==> src/rtl/cam_gen_pkg.sv <==
// Shared types and constants for the camera stream emulator: FSM states,
// RGB565 colour-bar palette, pattern codes and the per-frame config record.
package cam_gen_pkg;

  typedef enum logic [2:0] {
    ST_IDLE   = 3'd0,
    ST_VSYNC  = 3'd1,
    ST_VBACK  = 3'd2,
    ST_ACTIVE = 3'd3,
    ST_VFRONT = 3'd4
  } cam_state_e;

  localparam logic PAT_BARS = 1'b0;
  localparam logic PAT_BALL = 1'b1;

  localparam logic [15:0] COL_WHITE   = 16'hFFFF;
  localparam logic [15:0] COL_YELLOW  = 16'hFFE0;
  localparam logic [15:0] COL_CYAN    = 16'h07FF;
  localparam logic [15:0] COL_GREEN   = 16'h07E0;
  localparam logic [15:0] COL_MAGENTA = 16'hF81F;
  localparam logic [15:0] COL_RED     = 16'hF800;
  localparam logic [15:0] COL_BLUE    = 16'h001F;
  localparam logic [15:0] COL_BLACK   = 16'h0000;

  typedef struct packed {
    logic        pattern;
    logic [9:0]  ball_x;
    logic [9:0]  ball_y;
    logic [7:0]  ball_r;
    logic [15:0] fg_color;
    logic [15:0] bg_color;
  } cam_cfg_t;

  function automatic logic [15:0] bar_color(input logic [2:0] idx);
    logic [15:0] c;
    case (idx)
      3'd0:    c = COL_WHITE;
      3'd1:    c = COL_YELLOW;
      3'd2:    c = COL_CYAN;
      3'd3:    c = COL_GREEN;
      3'd4:    c = COL_MAGENTA;
      3'd5:    c = COL_RED;
      3'd6:    c = COL_BLUE;
      default: c = COL_BLACK;
    endcase
    return c;
  endfunction

endpackage

==> src/rtl/cam_pixel_src.sv <==
// Pure combinational pixel generator: (x, y, frame config) -> RGB565 word.
// Colour bars or a clipped square ball on a background.
module cam_pixel_src
  import cam_gen_pkg::*;
#(
  parameter int H_ACTIVE = 640
) (
  input  logic [9:0]  x,
  input  logic [9:0]  y,
  input  cam_cfg_t    cfg,
  output logic [15:0] pixel
);

  localparam logic [9:0] BAR_W = 10'(H_ACTIVE / 8);

  logic [2:0]         bar_idx;
  logic signed [10:0] dx;
  logic signed [10:0] dy;
  logic [10:0]        adx;
  logic [10:0]        ady;
  logic               in_ball;

  assign bar_idx = 3'(x / BAR_W);

  // Signed differences keep the ball from wrapping around the frame edges.
  assign dx  = $signed({1'b0, x}) - $signed({1'b0, cfg.ball_x});
  assign dy  = $signed({1'b0, y}) - $signed({1'b0, cfg.ball_y});
  assign adx = dx[10] ? $unsigned(-dx) : $unsigned(dx);
  assign ady = dy[10] ? $unsigned(-dy) : $unsigned(dy);
  assign in_ball = (adx < {3'b000, cfg.ball_r}) && (ady < {3'b000, cfg.ball_r});

  always_comb begin
    pixel = bar_color(bar_idx);
    if (cfg.pattern == PAT_BALL) begin
      pixel = in_ball ? cfg.fg_color : cfg.bg_color;
    end
  end

endmodule

==> src/rtl/cam_stream_gen.sv <==
// Camera-side frame emulator driving apclk/ahref/avsync/adata with RGB565 pixels.
// Optional per-frame checksum on frame_sum when CAMGEN_CHECKSUM_EN is defined.
module cam_stream_gen
  import cam_gen_pkg::*;
#(
  parameter int H_ACTIVE      = 640,
  parameter int V_ACTIVE      = 480,
  parameter int H_BLANK       = 288,
  parameter int V_SYNC_LINES  = 3,
  parameter int V_BACK_LINES  = 17,
  parameter int V_FRONT_LINES = 10,
  parameter int PCLK_HALF     = 2
) (
  input  logic        clk,
  input  logic        res_n,
  input  logic        enable,
  input  logic        pattern,
  input  logic [9:0]  ball_x,
  input  logic [9:0]  ball_y,
  input  logic [7:0]  ball_r,
  input  logic [15:0] fg_color,
  input  logic [15:0] bg_color,
  output logic        apclk,
  output logic        ahref,
  output logic        avsync,
  output logic [7:0]  adata,
  output logic        frame_start,
  output logic        busy,
  output logic [15:0] frame_sum
);

  localparam logic [15:0] L_LAST   = 16'(2 * H_ACTIVE + H_BLANK - 1);
  localparam logic [15:0] H_BYTES  = 16'(2 * H_ACTIVE);
  localparam logic [15:0] DIV_LAST = 16'(PCLK_HALF - 1);

  cam_state_e  state_q, state_d;
  logic [15:0] hcnt_q, hcnt_d;
  logic [15:0] vcnt_q, vcnt_d;
  logic [15:0] div_q, div_d;
  logic        apclk_q, apclk_d;
  logic        avsync_q, avsync_d;
  logic        ahref_q, ahref_d;
  logic [7:0]  adata_q, adata_d;
  logic        frame_start_q, frame_start_d;
  logic        busy_q, busy_d;
  cam_cfg_t    cfg_q, cfg_d;
  logic        fall_tick;
  logic        start_frame;
  logic [15:0] pixel;

  function automatic logic [15:0] phase_last(input cam_state_e s);
    logic [15:0] n;
    case (s)
      ST_VSYNC:  n = 16'(V_SYNC_LINES - 1);
      ST_VBACK:  n = 16'(V_BACK_LINES - 1);
      ST_ACTIVE: n = 16'(V_ACTIVE - 1);
      ST_VFRONT: n = 16'(V_FRONT_LINES - 1);
      default:   n = 16'h0000;
    endcase
    return n;
  endfunction

  // Zero-line phases are skipped by falling through to the following phase.
  function automatic cam_state_e next_phase(input cam_state_e s, input logic en);
    cam_state_e after_front, from_active, from_back, from_sync, n;
    after_front = en ? ST_VSYNC : ST_IDLE;
    from_active = (V_FRONT_LINES > 0) ? ST_VFRONT : after_front;
    from_back   = (V_ACTIVE > 0) ? ST_ACTIVE : from_active;
    from_sync   = (V_BACK_LINES > 0) ? ST_VBACK : from_back;
    case (s)
      ST_VSYNC:  n = from_sync;
      ST_VBACK:  n = from_back;
      ST_ACTIVE: n = from_active;
      ST_VFRONT: n = after_front;
      default:   n = ST_IDLE;
    endcase
    return n;
  endfunction

  always_comb begin
    state_d     = state_q;
    hcnt_d      = hcnt_q;
    vcnt_d      = vcnt_q;
    div_d       = div_q;
    apclk_d     = apclk_q;
    fall_tick   = 1'b0;
    start_frame = 1'b0;
    if (state_q == ST_IDLE) begin
      apclk_d     = 1'b0;
      div_d       = 16'h0000;
      start_frame = enable;
    end else begin
      if (div_q == DIV_LAST) begin
        div_d     = 16'h0000;
        apclk_d   = ~apclk_q;
        fall_tick = apclk_q;
      end else begin
        div_d = div_q + 16'h0001;
      end
      if (fall_tick) begin
        if (hcnt_q == L_LAST) begin
          hcnt_d = 16'h0000;
          if (vcnt_q == phase_last(state_q)) begin
            vcnt_d      = 16'h0000;
            state_d     = next_phase(state_q, enable);
            start_frame = (state_d == ST_VSYNC);
          end else begin
            vcnt_d = vcnt_q + 16'h0001;
          end
        end else begin
          hcnt_d = hcnt_q + 16'h0001;
        end
      end
    end
    if (start_frame) begin
      state_d = ST_VSYNC;
      hcnt_d  = 16'h0000;
      vcnt_d  = 16'h0000;
    end
  end

  always_comb begin
    cfg_d = cfg_q;
    if (start_frame) begin
      cfg_d.pattern  = pattern;
      cfg_d.ball_x   = ball_x;
      cfg_d.ball_y   = ball_y;
      cfg_d.ball_r   = ball_r;
      cfg_d.fg_color = fg_color;
      cfg_d.bg_color = bg_color;
    end
  end

  cam_pixel_src #(
    .H_ACTIVE (H_ACTIVE)
  ) u_pixel_src (
    .x     (hcnt_d[10:1]),
    .y     (vcnt_d[9:0]),
    .cfg   (cfg_q),
    .pixel (pixel)
  );

  // Bus outputs describe the upcoming pclk period, so they only move on the apclk fall.
  always_comb begin
    avsync_d      = avsync_q;
    ahref_d       = ahref_q;
    adata_d       = adata_q;
    frame_start_d = start_frame;
    busy_d        = (state_d != ST_IDLE);
    if (fall_tick || start_frame) begin
      avsync_d = (state_d == ST_VSYNC);
      ahref_d  = (state_d == ST_ACTIVE) && (hcnt_d < H_BYTES);
      adata_d  = 8'h00;
      if (ahref_d) begin
        adata_d = hcnt_d[0] ? pixel[7:0] : pixel[15:8];
      end
    end
  end

  always_ff @(posedge clk) begin
    if (!res_n) begin
      state_q       <= ST_IDLE;
      hcnt_q        <= 16'h0000;
      vcnt_q        <= 16'h0000;
      div_q         <= 16'h0000;
      apclk_q       <= 1'b0;
      avsync_q      <= 1'b0;
      ahref_q       <= 1'b0;
      adata_q       <= 8'h00;
      frame_start_q <= 1'b0;
      busy_q        <= 1'b0;
      cfg_q         <= '0;
    end else begin
      state_q       <= state_d;
      hcnt_q        <= hcnt_d;
      vcnt_q        <= vcnt_d;
      div_q         <= div_d;
      apclk_q       <= apclk_d;
      avsync_q      <= avsync_d;
      ahref_q       <= ahref_d;
      adata_q       <= adata_d;
      frame_start_q <= frame_start_d;
      busy_q        <= busy_d;
      cfg_q         <= cfg_d;
    end
  end

  assign apclk       = apclk_q;
  assign ahref       = ahref_q;
  assign avsync      = avsync_q;
  assign adata       = adata_q;
  assign frame_start = frame_start_q;
  assign busy        = busy_q;

`ifdef CAMGEN_CHECKSUM_EN
  logic [15:0] sum_q, sum_d;
  logic [15:0] frame_sum_q, frame_sum_d;

  // Each pixel word is added once, when its high byte goes out.
  always_comb begin
    sum_d       = sum_q;
    frame_sum_d = frame_sum_q;
    if (start_frame) begin
      sum_d = 16'h0000;
    end else if (fall_tick && ahref_d && !hcnt_d[0]) begin
      sum_d = sum_q + pixel;
    end
    if (fall_tick && (state_q == ST_ACTIVE) && (state_d != ST_ACTIVE)) begin
      frame_sum_d = sum_q;
    end
  end

  always_ff @(posedge clk) begin
    if (!res_n) begin
      sum_q       <= 16'h0000;
      frame_sum_q <= 16'h0000;
    end else begin
      sum_q       <= sum_d;
      frame_sum_q <= frame_sum_d;
    end
  end

  assign frame_sum = frame_sum_q;
`else
  assign frame_sum = 16'h0000;
`endif

endmodule

==> config.mk <==
export PLATFORM = ihp-sg13g2
export DESIGN_NAME = cam_stream_gen
export DESIGN_NICKNAME = d
export VERILOG_FILES = /design/src/rtl/cam_gen_pkg.sv /design/src/rtl/cam_pixel_src.sv /design/src/rtl/cam_stream_gen.sv
export SDC_FILE = /design/constraint.sdc
export NUM_CORES = 1
export LEC_CHECK = 0
export ABC_CLOCK_PERIOD_IN_PS = 4900
export BUFFER_PORTS_ARGS = -buffer_cell sg13g2_buf_4
export CORE_UTILIZATION = 40
export DETAILED_ROUTE_END_ITERATION = 16
export PLACE_DENSITY = 0.58
export RECOVER_POWER = 25
export SYNTH_ARGS = -nofsm -noshare
export SYNTH_HDL_FRONTEND = slang
export SYNTH_SLANG_ARGS = --single-unit
==> constraint.sdc <==
create_clock -name clk -period 4.9 [get_ports clk]
set_input_delay 0.98 -clock clk [delete_from_list [all_inputs] [get_ports clk]]
set_output_delay 0.98 -clock clk [all_outputs]
set_load 0.01 [all_outputs]
==> results of run 1 <==
path summary, 6_finish.rpt:
kind	slack, ns	start	endpoint
setup / recovery	0.44	div_q[11]	adata[4]
hold / removal	0.28	avsync	avsync
setup reg to reg	0.44	div_q[11]	adata[4]
hold reg to reg	0.28	avsync	avsync
routing by layer:
metal	part of all wire	track usage	vias to the layer above
Metal1	-	-	4699
Metal2	0.51	0.198	3976
Metal3	0.46	0.138	169
Metal4	0.025	0	2
Metal5	0.00022	0	-
synth_stat cells, types with 6 or more instances:
| master | n | share of area |
|---|---|---|
| sg13g2_nand2_1 | 210 | 0.090 |
| sg13g2_xor2_1 | 23 | 0.020 |
| sg13g2_dfrbpq_1 | 125 | 0.36 |
| sg13g2_and2_1 | 40 | 0.021 |
| sg13g2_buf_1 | 93 | 0.040 |
| sg13g2_or2_1 | 16 | 0.0086 |
| sg13g2_a22oi_1 | 33 | 0.021 |
| sg13g2_or4_1 | 8 | 0.0069 |
| sg13g2_a21o_1 | 15 | 0.011 |
| sg13g2_inv_1 | 55 | 0.018 |
| sg13g2_nor2b_1 | 14 | 0.0075 |
| sg13g2_a21oi_1 | 112 | 0.060 |
| sg13g2_and3_1 | 9 | 0.0068 |
| sg13g2_nor3_1 | 43 | 0.023 |
| sg13g2_a221oi_1 | 37 | 0.032 |
| sg13g2_mux2_1 | 12 | 0.013 |
| sg13g2_nand3b_1 | 7 | 0.0053 |
| sg13g2_buf_4 | 14 | 0.012 |
| sg13g2_nor2_1 | 126 | 0.054 |
| sg13g2_buf_8 | 7 | 0.0098 |
| sg13g2_nand3_1 | 35 | 0.019 |
| sg13g2_nor4_1 | 19 | 0.012 |
| sg13g2_o21ai_1 | 78 | 0.042 |
| sg13g2_nand2b_1 | 10 | 0.0054 |
| sg13g2_nand4_1 | 23 | 0.015 |
| sg13g2_a21oi_2 | 6 | 0.0052 |
| sg13g2_nor4_2 | 9 | 0.012 |
| sg13g2_xnor2_1 | 55 | 0.047 |
| sg13g2_or3_1 | 6 | 0.0045 |
| sg13g2_buf_2 | 6 | 0.0032 |
cells by family after synthesis:
logic type                count (synthesis)  synth area share
other                                     2          0.000859
muxes                                    12            0.0129
DFF                                     125             0.362
xor gates and xnor gates                 78            0.0670
and+or+nand+nor                         587             0.300
AOI/OAI and AO/OA                       281             0.171
buffers and inverters                   176            0.0853
worst max-delay path, cell delays in order, from the launching register on:
cell and delay (ns):
sg13g2_dfrbpq_1 0.20, sg13g2_nor4_2 0.20, sg13g2_nand3_1 0.32, sg13g2_nor4_1 0.29, sg13g2_nand4_1 0.36, sg13g2_a21o_1 0.31
sg13g2_buf_1 0.16, sg13g2_a221oi_1 0.38, sg13g2_or4_1 0.24, sg13g2_a21oi_1 0.08, sg13g2_nor4_1 0.16, sg13g2_o21ai_1 0.13
sg13g2_a21oi_1 0.20, sg13g2_or2_1 0.15, sg13g2_o21ai_1 0.07, sg13g2_a221oi_1 0.24, sg13g2_nand4_1 0.22, sg13g2_and3_1 0.19
sg13g2_buf_1 0.17, sg13g2_a221oi_1 0.18, sg13g2_a22oi_1 0.10
cell usage in the layout (no fill, tap or decap), types with 8 or more instances in the layout:
master and count:
sg13g2_nand2_1 210, sg13g2_nor2_1 126, sg13g2_dfrbpq_1 125, sg13g2_tiehi 125
sg13g2_a21oi_1 112, sg13g2_buf_1 79, sg13g2_o21ai_1 78, sg13g2_buf_4 62
sg13g2_inv_1 58, sg13g2_xnor2_1 55, sg13g2_nor3_1 43, sg13g2_and2_1 40
sg13g2_a221oi_1 37, sg13g2_nand3_1 35, sg13g2_a22oi_1 33, sg13g2_buf_8 33
sg13g2_nand4_1 23, sg13g2_xor2_1 23, sg13g2_nor4_1 21, sg13g2_or2_1 16
sg13g2_tielo 16, sg13g2_buf_16 16, sg13g2_a21o_1 15, sg13g2_nor2b_1 14
sg13g2_mux2_1 12, sg13g2_nand2b_1 10, sg13g2_dlygate4sd2_1 10, sg13g2_and3_1 9
sg13g2_or4_1 8
power breakdown:
part,internal [W],total [W],switching (W)
clock network,0.000968,0.00137,0.000398
logic,0.000139,0.000368,0.000229
registers,0.00142,0.00144,0.0000190
sequential cells by signal, indices dropped and copies added (netlist names):
signal       count
avsync           1
cfg_q           61
adata            8
apclk            1
hcnt_q          16
busy             1
frame_start      1
vcnt_q          16
state_q          3
div_q           16
ahref            1
area by class of cell:
type	count	area (um2)	share of cell area
timing repair buffer	151	1620	0.0814
clock inverter	3	16.3	0.000821
clock buffer	49	1500	0.0756
sequential	125	6120	0.308
tie	141	1020	0.0515
inverter	55	299	0.0151
multi-input combinational	958	9300	0.468
stage by stage:
step / hold slack, ns / utilization / total power [W] / setup slack (ns)
4_1_cts: 0.292 / 0.477 / 0.00319 / 0.500
3_3_place_gp: 0.283 / 0.440 / 0.00181 / 0.626
5_1_grt: 0.295 / 0.475 / 0.00330 / 0.0319
3_5_place_dp: 0.285 / 0.440 / 0.00181 / 0.507
6_report: 0.280 / 0.475 / 0.00317 / 0.442
2_1_floorplan: 0.277 / - / 0.00175 / 1.42
==> flow_metrics.tcl, run 1 <==
set metrics [dict create \
    run_status "complete, but fails checks" \
    violations_in_the_final_reports "max-fanout violations" \
    grt_setup_unrepaired "false" \
    max_fanout_violation_count 1 \
    cts_buffer_depth 3 \
    final-setup-viol-count 0 \
    clk_pin_slew_ns 0.02 \
    drt-metal2-wl_mm 18.4 \
    cp.arrival_ns 4.69 \
    final_layout_size_suffix_gt1_frac 0.0884 \
    mappedNetlistArea_mm2 0.0169 \
    cap_violations 0 \
    synth_sequential_area_ratio 0.362 \
    detailedRoute.firstIterationViolations 474 \
    antenna_cells 0 \
    final_hold_viol_count 0 \
    start_util 0.404 \
    timing.hold.worst_path_depth 2 \
    finalCritPeriodShare 0.910 \
    routed-via-count 8846 \
    max_vdd_drop_mv 6.22 \
    drt-vias-per-instance 5.97 \
    track_usage 0.0825 \
    post_layout_nonfiller_instances 1482 \
    post_drt_wl_per_cell_um 24.2 \
    design.portCount 93 \
    grt_antenna_before_repair 0 \
    maxClockFrequency_ghz 0.224 \
    cp-start-kind "flop" \
    htreeDepth 5 \
    rr_worst_depth 20 \
    synthToLayoutAreaGrowth_pct 17.6 \
    hold_class "reg2reg" \
    grt-ovfl-total 0 \
    syn_area_per_cell_um2 13.4 \
    postRouteAntennaNets 0 \
    cts_resized 0 \
    first_pass_iters 5 \
    synth_warnings 1 \
    rd_place_congestion 0.479 \
    final_area_mm2 0.0199 \
    placed_insts 1430 \
    p_leak_nw 1460 \
    slew_headroom 0.812 \
    timing.critical_path.required_ns 5.14 \
    clock_tree_from_tritoncts "built" \
    insertion_delay_ns 0.37 \
    hold_buffers 0 \
    grt_pass1_vias 9080 \
    chipWidth_um 241 \
    n_fill_cell 2548 \
    cts-root-buf "sg13g2_buf_8" \
    cts_buffers 49 \
    drc_errors 0 \
    timing.setup.tns_ns 0 \
    metal3_wl_post_dr_mm 16.6 \
    post_dp_cell_area_mm2 0.0184 \
    synth_seq_cells 125 \
    cts_setup_buffers 0 \
    worstSetupPathType "reg2reg" \
    tightest_slew_ns 0.471 \
    die-height_um 241 \
    synthDistinctLibCells 37 \
    core.rowCount 54 \
    well_tap_count 0 \
    report.final.slew_viol_count 0 \
    die_area_mm2 0.0579 \
    crit_path_end_kind "flop" \
    critical_path.max_fanout 8 \
    numClockSinks 125 \
    routed_wirelength_mm 35.9 \
    post_synth_inst_count 1261 \
    finClkSkew_ns 0.0124 \
    period_minus_slack_ns 4.46 \
    port-buffer-count 76 \
    synthFlopType "sg13g2_dfrbpq_1" \
    power_per_cell_area_mw_per_mm2 160 \
    dp.final_hpwl_mm 28.7 \
    design.core.area_mm2 0.0418 \
    grt_max_degree 17 \
    metal4_length_um 899 \
    fin_nets 1545 \
    global_route_wire_length_before_repair_mm 56.8 \
]
No activity file was read; power rests on OpenSTA's default activity.
==> inputs of run 2 (changes only) <==
--- a/config.mk
+++ b/config.mk
@@ -7,6 +7,7 @@
 export LEC_CHECK = 0
 export ABC_CLOCK_PERIOD_IN_PS = 4900
 export BUFFER_PORTS_ARGS = -buffer_cell sg13g2_buf_4
+export CORE_MARGIN = 20
 export CORE_UTILIZATION = 40
 export DETAILED_ROUTE_END_ITERATION = 16
 export PLACE_DENSITY = 0.58
==> run 2 against run 1 <==
Against the previous run: the run still ends with max-fanout violations unresolved; hold slack better by 0.0026 ns; cell count is 0.13% lower; die area is 4.2% higher; sequential power hardly changed; via count is 0.83% higher; design area is 0.18% lower; clock skew is 0.0084 ns higher; wire length is 1.4% higher; register-to-register slack better by 0.03 ns.
==> flow_metrics.tcl, run 2 (synthesis results as in run 1) <==
set metrics [dict create \
    grt_antenna_before_repair 0 \
    detailedRoute.firstIterationViolations 341 \
    maxClockFrequency_ghz 0.226 \
    run_status "complete, but fails checks" \
    htreeDepth 5 \
    dp.final_hpwl_mm 29.1 \
    largest_register "cfg_q" \
    finalHoldWorstSlack_ns 0.282 \
    max_vdd_drop_mv 4.22 \
    cts_setup_buffers 0 \
    design.portCount 93 \
    clock_tree_from_tritoncts "built" \
    hold_buffers 0 \
    drt-metal2-wl_mm 18.5 \
    synthToLayoutAreaGrowth_pct 17.4 \
    routed-via-count 8919 \
    design.core.area_mm2 0.0411 \
    final_area_mm2 0.0198 \
    n_fill_cell 2531 \
    chipWidth_um 246 \
    drc_errors 0 \
    timing.critical_path.required_ns 5.13 \
    largest_register_ff_count 61 \
    cp-start-kind "flop" \
    violations_in_the_final_reports "max-fanout violations" \
    max_fanout_violation_count 1 \
    well_tap_count 0 \
    metal4_length_mm 1.09 \
    final_core_util 0.483 \
    post_dp_cell_area_mm2 0.0184 \
    worstSetupPathType "reg2reg" \
    timing.setup.tns_ns 0 \
    critical_path.max_fanout 8 \
    die_area_mm2 0.0603 \
    cap_violations 0 \
    mostFrequentLayoutCells "sg13g2_nand2_1 (210), sg13g2_nor2_1 (126), sg13g2_dfrbpq_1 (125), sg13g2_tiehi (125), sg13g2_a21oi_1 (112)" \
    metal3_wl_post_dr_mm 16.8 \
    final_common_cell "sg13g2_nand2_1" \
    post_drt_wl_per_cell_um 24.6 \
    antenna_cells 0 \
    crit_path_end_kind "flop" \
    post_layout_nonfiller_instances 1480 \
    fin_nets 1543 \
    final_hold_viol_count 0 \
    track_usage 0.0806 \
    drt-vias-per-instance 6.03 \
    power.share.clock 0.430 \
    cts_buffers 49 \
    die-height_um 246 \
    insertion_delay_ns 0.38 \
    slew_headroom 0.817 \
    hold_class "reg2reg" \
    core.rowCount 53 \
    start_util 0.412 \
    cts_buffer_depth 3 \
    global_route_wire_length_before_repair_mm 58.1 \
    cts_resized 0 \
    p_leak_nw 1410 \
    power.share.combinational 0.115 \
    cts-root-buf "sg13g2_buf_8" \
    routed_wirelength_mm 36.4 \
    tightest_slew_ns 0.458 \
    grt_pass1_vias 9070 \
    numClockSinks 125 \
    placed_insts 1426 \
    seq_power_share 0.455 \
    rd_place_congestion 0.514 \
    power_per_cell_area_mw_per_mm2 159 \
    postRouteAntennaNets 0 \
    grt-ovfl-total 0 \
    finClkSkew_ns 0.0208 \
    grt_max_degree 17 \
    final_layout_size_suffix_gt1_frac 0.0892 \
    clk_pin_slew_ns 0.02 \
    final-setup-viol-count 0 \
    switching_part_of_the_total_power 0.201 \
    cp.arrival_ns 4.66 \
    grt_setup_unrepaired "false" \
    report.final.slew_viol_count 0 \
    period_minus_slack_ns 4.43 \
    port-buffer-count 76 \
    first_pass_iters 4 \
    finalCritPeriodShare 0.904 \
    cellInternalPower_w 0.00253 \
    net-switching-power_w 0.000637 \
]
[run 2: cell types whose count changed in the layout (fill, tap and decap cells not counted), sizes merged]
cell	change
dlygate4sd2	-4
buf	+2
[run 2: final timing paths]
path                                 from        to  slack, ns  depth (start not counted)
worst min register to register     avsync    avsync       0.28                          2
worst min-delay path               avsync    avsync       0.28                          2
worst max-delay path            div_q[11]  adata[3]       0.47                         22
worst max register to register  div_q[11]  adata[3]       0.47                         22
[run 2: power by group through the flow]
stage	Combinational (W)	Sequential (W)	Clock [W]
finish	0.000364	0.00144	0.00136
floorplan	0.000316	0.00144	0
global route	0.000408	0.00144	0.00144
global placement	0.000357	0.00145	0
detailed placement	0.000359	0.00145	0
CTS	0.000362	0.00144	0.00138
[run 2: area by class of cell]
type	count	area, um2	share of cell area
timing repair buffer	149	1580	0.0797
clock inverter	3	16.3	0.000823
inverter	55	299	0.0151
sequential	125	6120	0.309
multi-input combinational	958	9300	0.469
tie	141	1020	0.0516
clock buffer	49	1500	0.0758
[run 2: worst max-delay path, cell delays in order, from the launching register on]
cell	delay, ns
sg13g2_dfrbpq_1	0.20
sg13g2_nor4_1	0.26
sg13g2_nand3_1	0.15
sg13g2_buf_4	0.12
sg13g2_nor4_1	0.21
sg13g2_nand4_1	0.20
sg13g2_buf_1	0.19
sg13g2_nand2_2	0.10
sg13g2_a221oi_1	0.10
sg13g2_or3_1	0.23
sg13g2_a221oi_1	0.29
sg13g2_o21ai_1	0.24
sg13g2_a221oi_1	0.32
sg13g2_or2_1	0.24
sg13g2_mux2_1	0.19
sg13g2_a22oi_1	0.11
sg13g2_a21oi_1	0.09
sg13g2_a221oi_1	0.29
sg13g2_buf_1	0.19
sg13g2_buf_1	0.19
sg13g2_nor4_1	0.09
sg13g2_a221oi_1	0.19
sg13g2_a22oi_1	0.08
[run 2: stage by stage]
stage | total power, W | worst slack [ns]
floorplan | 0.00175 | 1.42
global placement | 0.00181 | 0.721
detailed placement | 0.00181 | 0.540
CTS | 0.00319 | 0.502
global route | 0.00329 | 0.0450
finish | 0.00316 | 0.471
[run 2: routing by layer]
layer	GRT usage	vias up	share of wire
Metal5	0	-	0
Metal4	0	0	0.030
Metal3	0.134	198	0.46
Metal2	0.194	4027	0.51
Metal1	-	4694	-
==> inputs of run 3 (changes only) <==
==> constraint.sdc (replaced) <==
create_clock -name clk -period 4.9 [get_ports clk]
set_input_delay 0.245 -clock clk [delete_from_list [all_inputs] [get_ports clk]]
set_output_delay 0.245 -clock clk [all_outputs]
set_load 0.01 [all_outputs]
==> run 3 against run 2 <==
Against the previous run: the flow still finishes with violations (max-fanout violations); combinational power rose by 3%; design area rose by 0.28%; register-to-register slack improved by 0.04 ns; critical path depth increased by 1; die area did not move; wire length grew 1.6%; via count is 0.80% lower; fmax up 1.0%; critical endpoint is now adata[0]; largest cell class unchanged; largest power group unchanged; highest routed layer unchanged.
==> flow_metrics.tcl, run 3 (synthesis results as in run 1) <==
set metrics [dict create \
    cts_buffers 49 \
    routed-via-count 8848 \
    timing.setup.tns_ns 0 \
    hold_buffers 0 \
    tightest_slew_ns 0.501 \
    n_fill_cell 2509 \
    grt-ovfl-total 0 \
    timing.critical_path.required_ns 5.14 \
    slew_headroom 0.800 \
    well_tap_count 0 \
    largest_register_ff_count 61 \
    die_area_mm2 0.0603 \
    dp.final_hpwl_mm 29.5 \
    design.portCount 93 \
    finClkSkew_ns 0.00575 \
    fin_nets 1549 \
    final_common_cell "sg13g2_nand2_1" \
    cts-root-buf "sg13g2_buf_8" \
    post_layout_nonfiller_instances 1486 \
    p_leak_nw 1410 \
    clk_pin_slew_ns 0.03 \
    final_area_mm2 0.0199 \
    cp.arrival_ns 4.62 \
    insertion_delay_ns 0.37 \
    antenna_cells 0 \
    largest_register "cfg_q" \
    drt-vias-per-instance 5.95 \
    drc_errors 0 \
    track_usage 0.0808 \
    finalCritPeriodShare 0.895 \
    placed_insts 1428 \
    postRouteAntennaNets 0 \
    cp-start-kind "flop" \
    worstSetupPathType "reg2reg" \
    mostFrequentLayoutCells "sg13g2_nand2_1 (210), sg13g2_nor2_1 (126), sg13g2_dfrbpq_1 (125), sg13g2_tiehi (125), sg13g2_a21oi_1 (112)" \
    cts_resized 0 \
    routed_wirelength_mm 37.0 \
    power_per_cell_area_mw_per_mm2 160 \
    die-height_um 246 \
    cap_violations 0 \
    port-buffer-count 76 \
    post_drt_wl_per_cell_um 24.9 \
    hold_class "in2reg" \
    max_fanout_violation_count 1 \
    power_w 0.00319 \
    violations_in_the_final_reports "max-fanout violations" \
    numClockSinks 125 \
    synthToLayoutAreaGrowth_pct 17.8 \
    crit_path_end_kind "flop" \
    period_minus_slack_ns 4.38 \
    report.final.slew_viol_count 0 \
    global_route_wire_length_before_repair_mm 58.1 \
    grt_setup_unrepaired "false" \
    grt_max_degree 17 \
    cts_buffer_depth 3 \
    clock_tree_from_tritoncts "built" \
    first_pass_iters 4 \
    start_util 0.412 \
    rd_place_congestion 0.515 \
    grt_pass1_vias 9015 \
    max_vdd_drop_mv 3.35 \
    final_hold_viol_count 0 \
    critical_path.max_fanout 8 \
    post_dp_cell_area_mm2 0.0184 \
    run_status "complete, but fails checks" \
    final-setup-viol-count 0 \
    grt_antenna_before_repair 0 \
    chipWidth_um 246 \
    final_layout_size_suffix_gt1_frac 0.0908 \
    htreeDepth 5 \
    maxClockFrequency_ghz 0.228 \
    cts_setup_buffers 0 \
    design.core.area_mm2 0.0411 \
    core.rowCount 53 \
    detailedRoute.firstIterationViolations 457 \
]
-- run 3: cell type report --
type                            count  area, um2  share of cell area
Clock inverter                      3       16.3            0.000820
Tie cell                          141       1020              0.0514
Timing Repair Buffer              155       1630              0.0818
Multi-Input combinational cell    958       9310               0.468
Clock buffer                       49       1500              0.0756
Inverter                           55        299              0.0150
Sequential cell                   125       6120               0.308
-- run 3: routing by layer --
metal   wire, um  up-vias  GRT usage
Metal1         -     4702          -
Metal2     18800     3982      0.192
Metal3     17300      164      0.136
Metal4       885        0    0.00137
Metal5         0        -          0
-- run 3: per-stage QoR --
| stage | hold WS, ns | setup WS [ns] | utilization |
|---|---|---|---|
| after floorplan | 0.277 | 1.56 | - |
| after global placement | 0.282 | 0.585 | 0.448 |
| after detailed placement | 0.285 | 0.498 | 0.448 |
| after CTS | 0.0169 | 0.439 | 0.485 |
| after global routing | 0.0124 | 0.0688 | 0.485 |
| final | 0.0471 | 0.515 | 0.485 |
-- run 3: report_power, final --
group / internal, W / switching [W]
sequential: 0.00142 / 0.0000192
combinational: 0.000142 / 0.000232
clock: 0.000968 / 0.000404
total: 0.00253 / 0.000656
-- run 3: path summary, 6_finish.rpt --
| check | from | end | slack, ns | cells after the start |
|---|---|---|---|---|
| setup reg to reg | div_q[11] | adata[0] | 0.52 | 23 |
| setup / recovery | div_q[11] | adata[0] | 0.52 | 23 |
| hold / removal | ball_y[6] | cfg_q[46] | 0.05 | 3 |
| hold reg to reg | avsync | avsync | 0.28 | 2 |
-- run 3: worst max-delay path, cell delays in order (launching register included) --
cell and delay, ns:
sg13g2_dfrbpq_1 0.21, sg13g2_nor4_2 0.20, sg13g2_nand3_1 0.10, sg13g2_buf_1 0.16
sg13g2_nor4_1 0.24, sg13g2_nand4_1 0.23, sg13g2_buf_1 0.20, sg13g2_a21oi_2 0.22
sg13g2_a21o_1 0.18, sg13g2_a21oi_1 0.13, sg13g2_nor4_2 0.21, sg13g2_o21ai_1 0.10
sg13g2_buf_4 0.10, sg13g2_a221oi_1 0.27, sg13g2_or2_1 0.24, sg13g2_mux2_1 0.20
sg13g2_xnor2_1 0.14, sg13g2_nand2_2 0.07, sg13g2_a221oi_1 0.29, sg13g2_or2_1 0.21
sg13g2_buf_1 0.19, sg13g2_buf_1 0.20, sg13g2_o21ai_1 0.10, sg13g2_a22oi_1 0.09
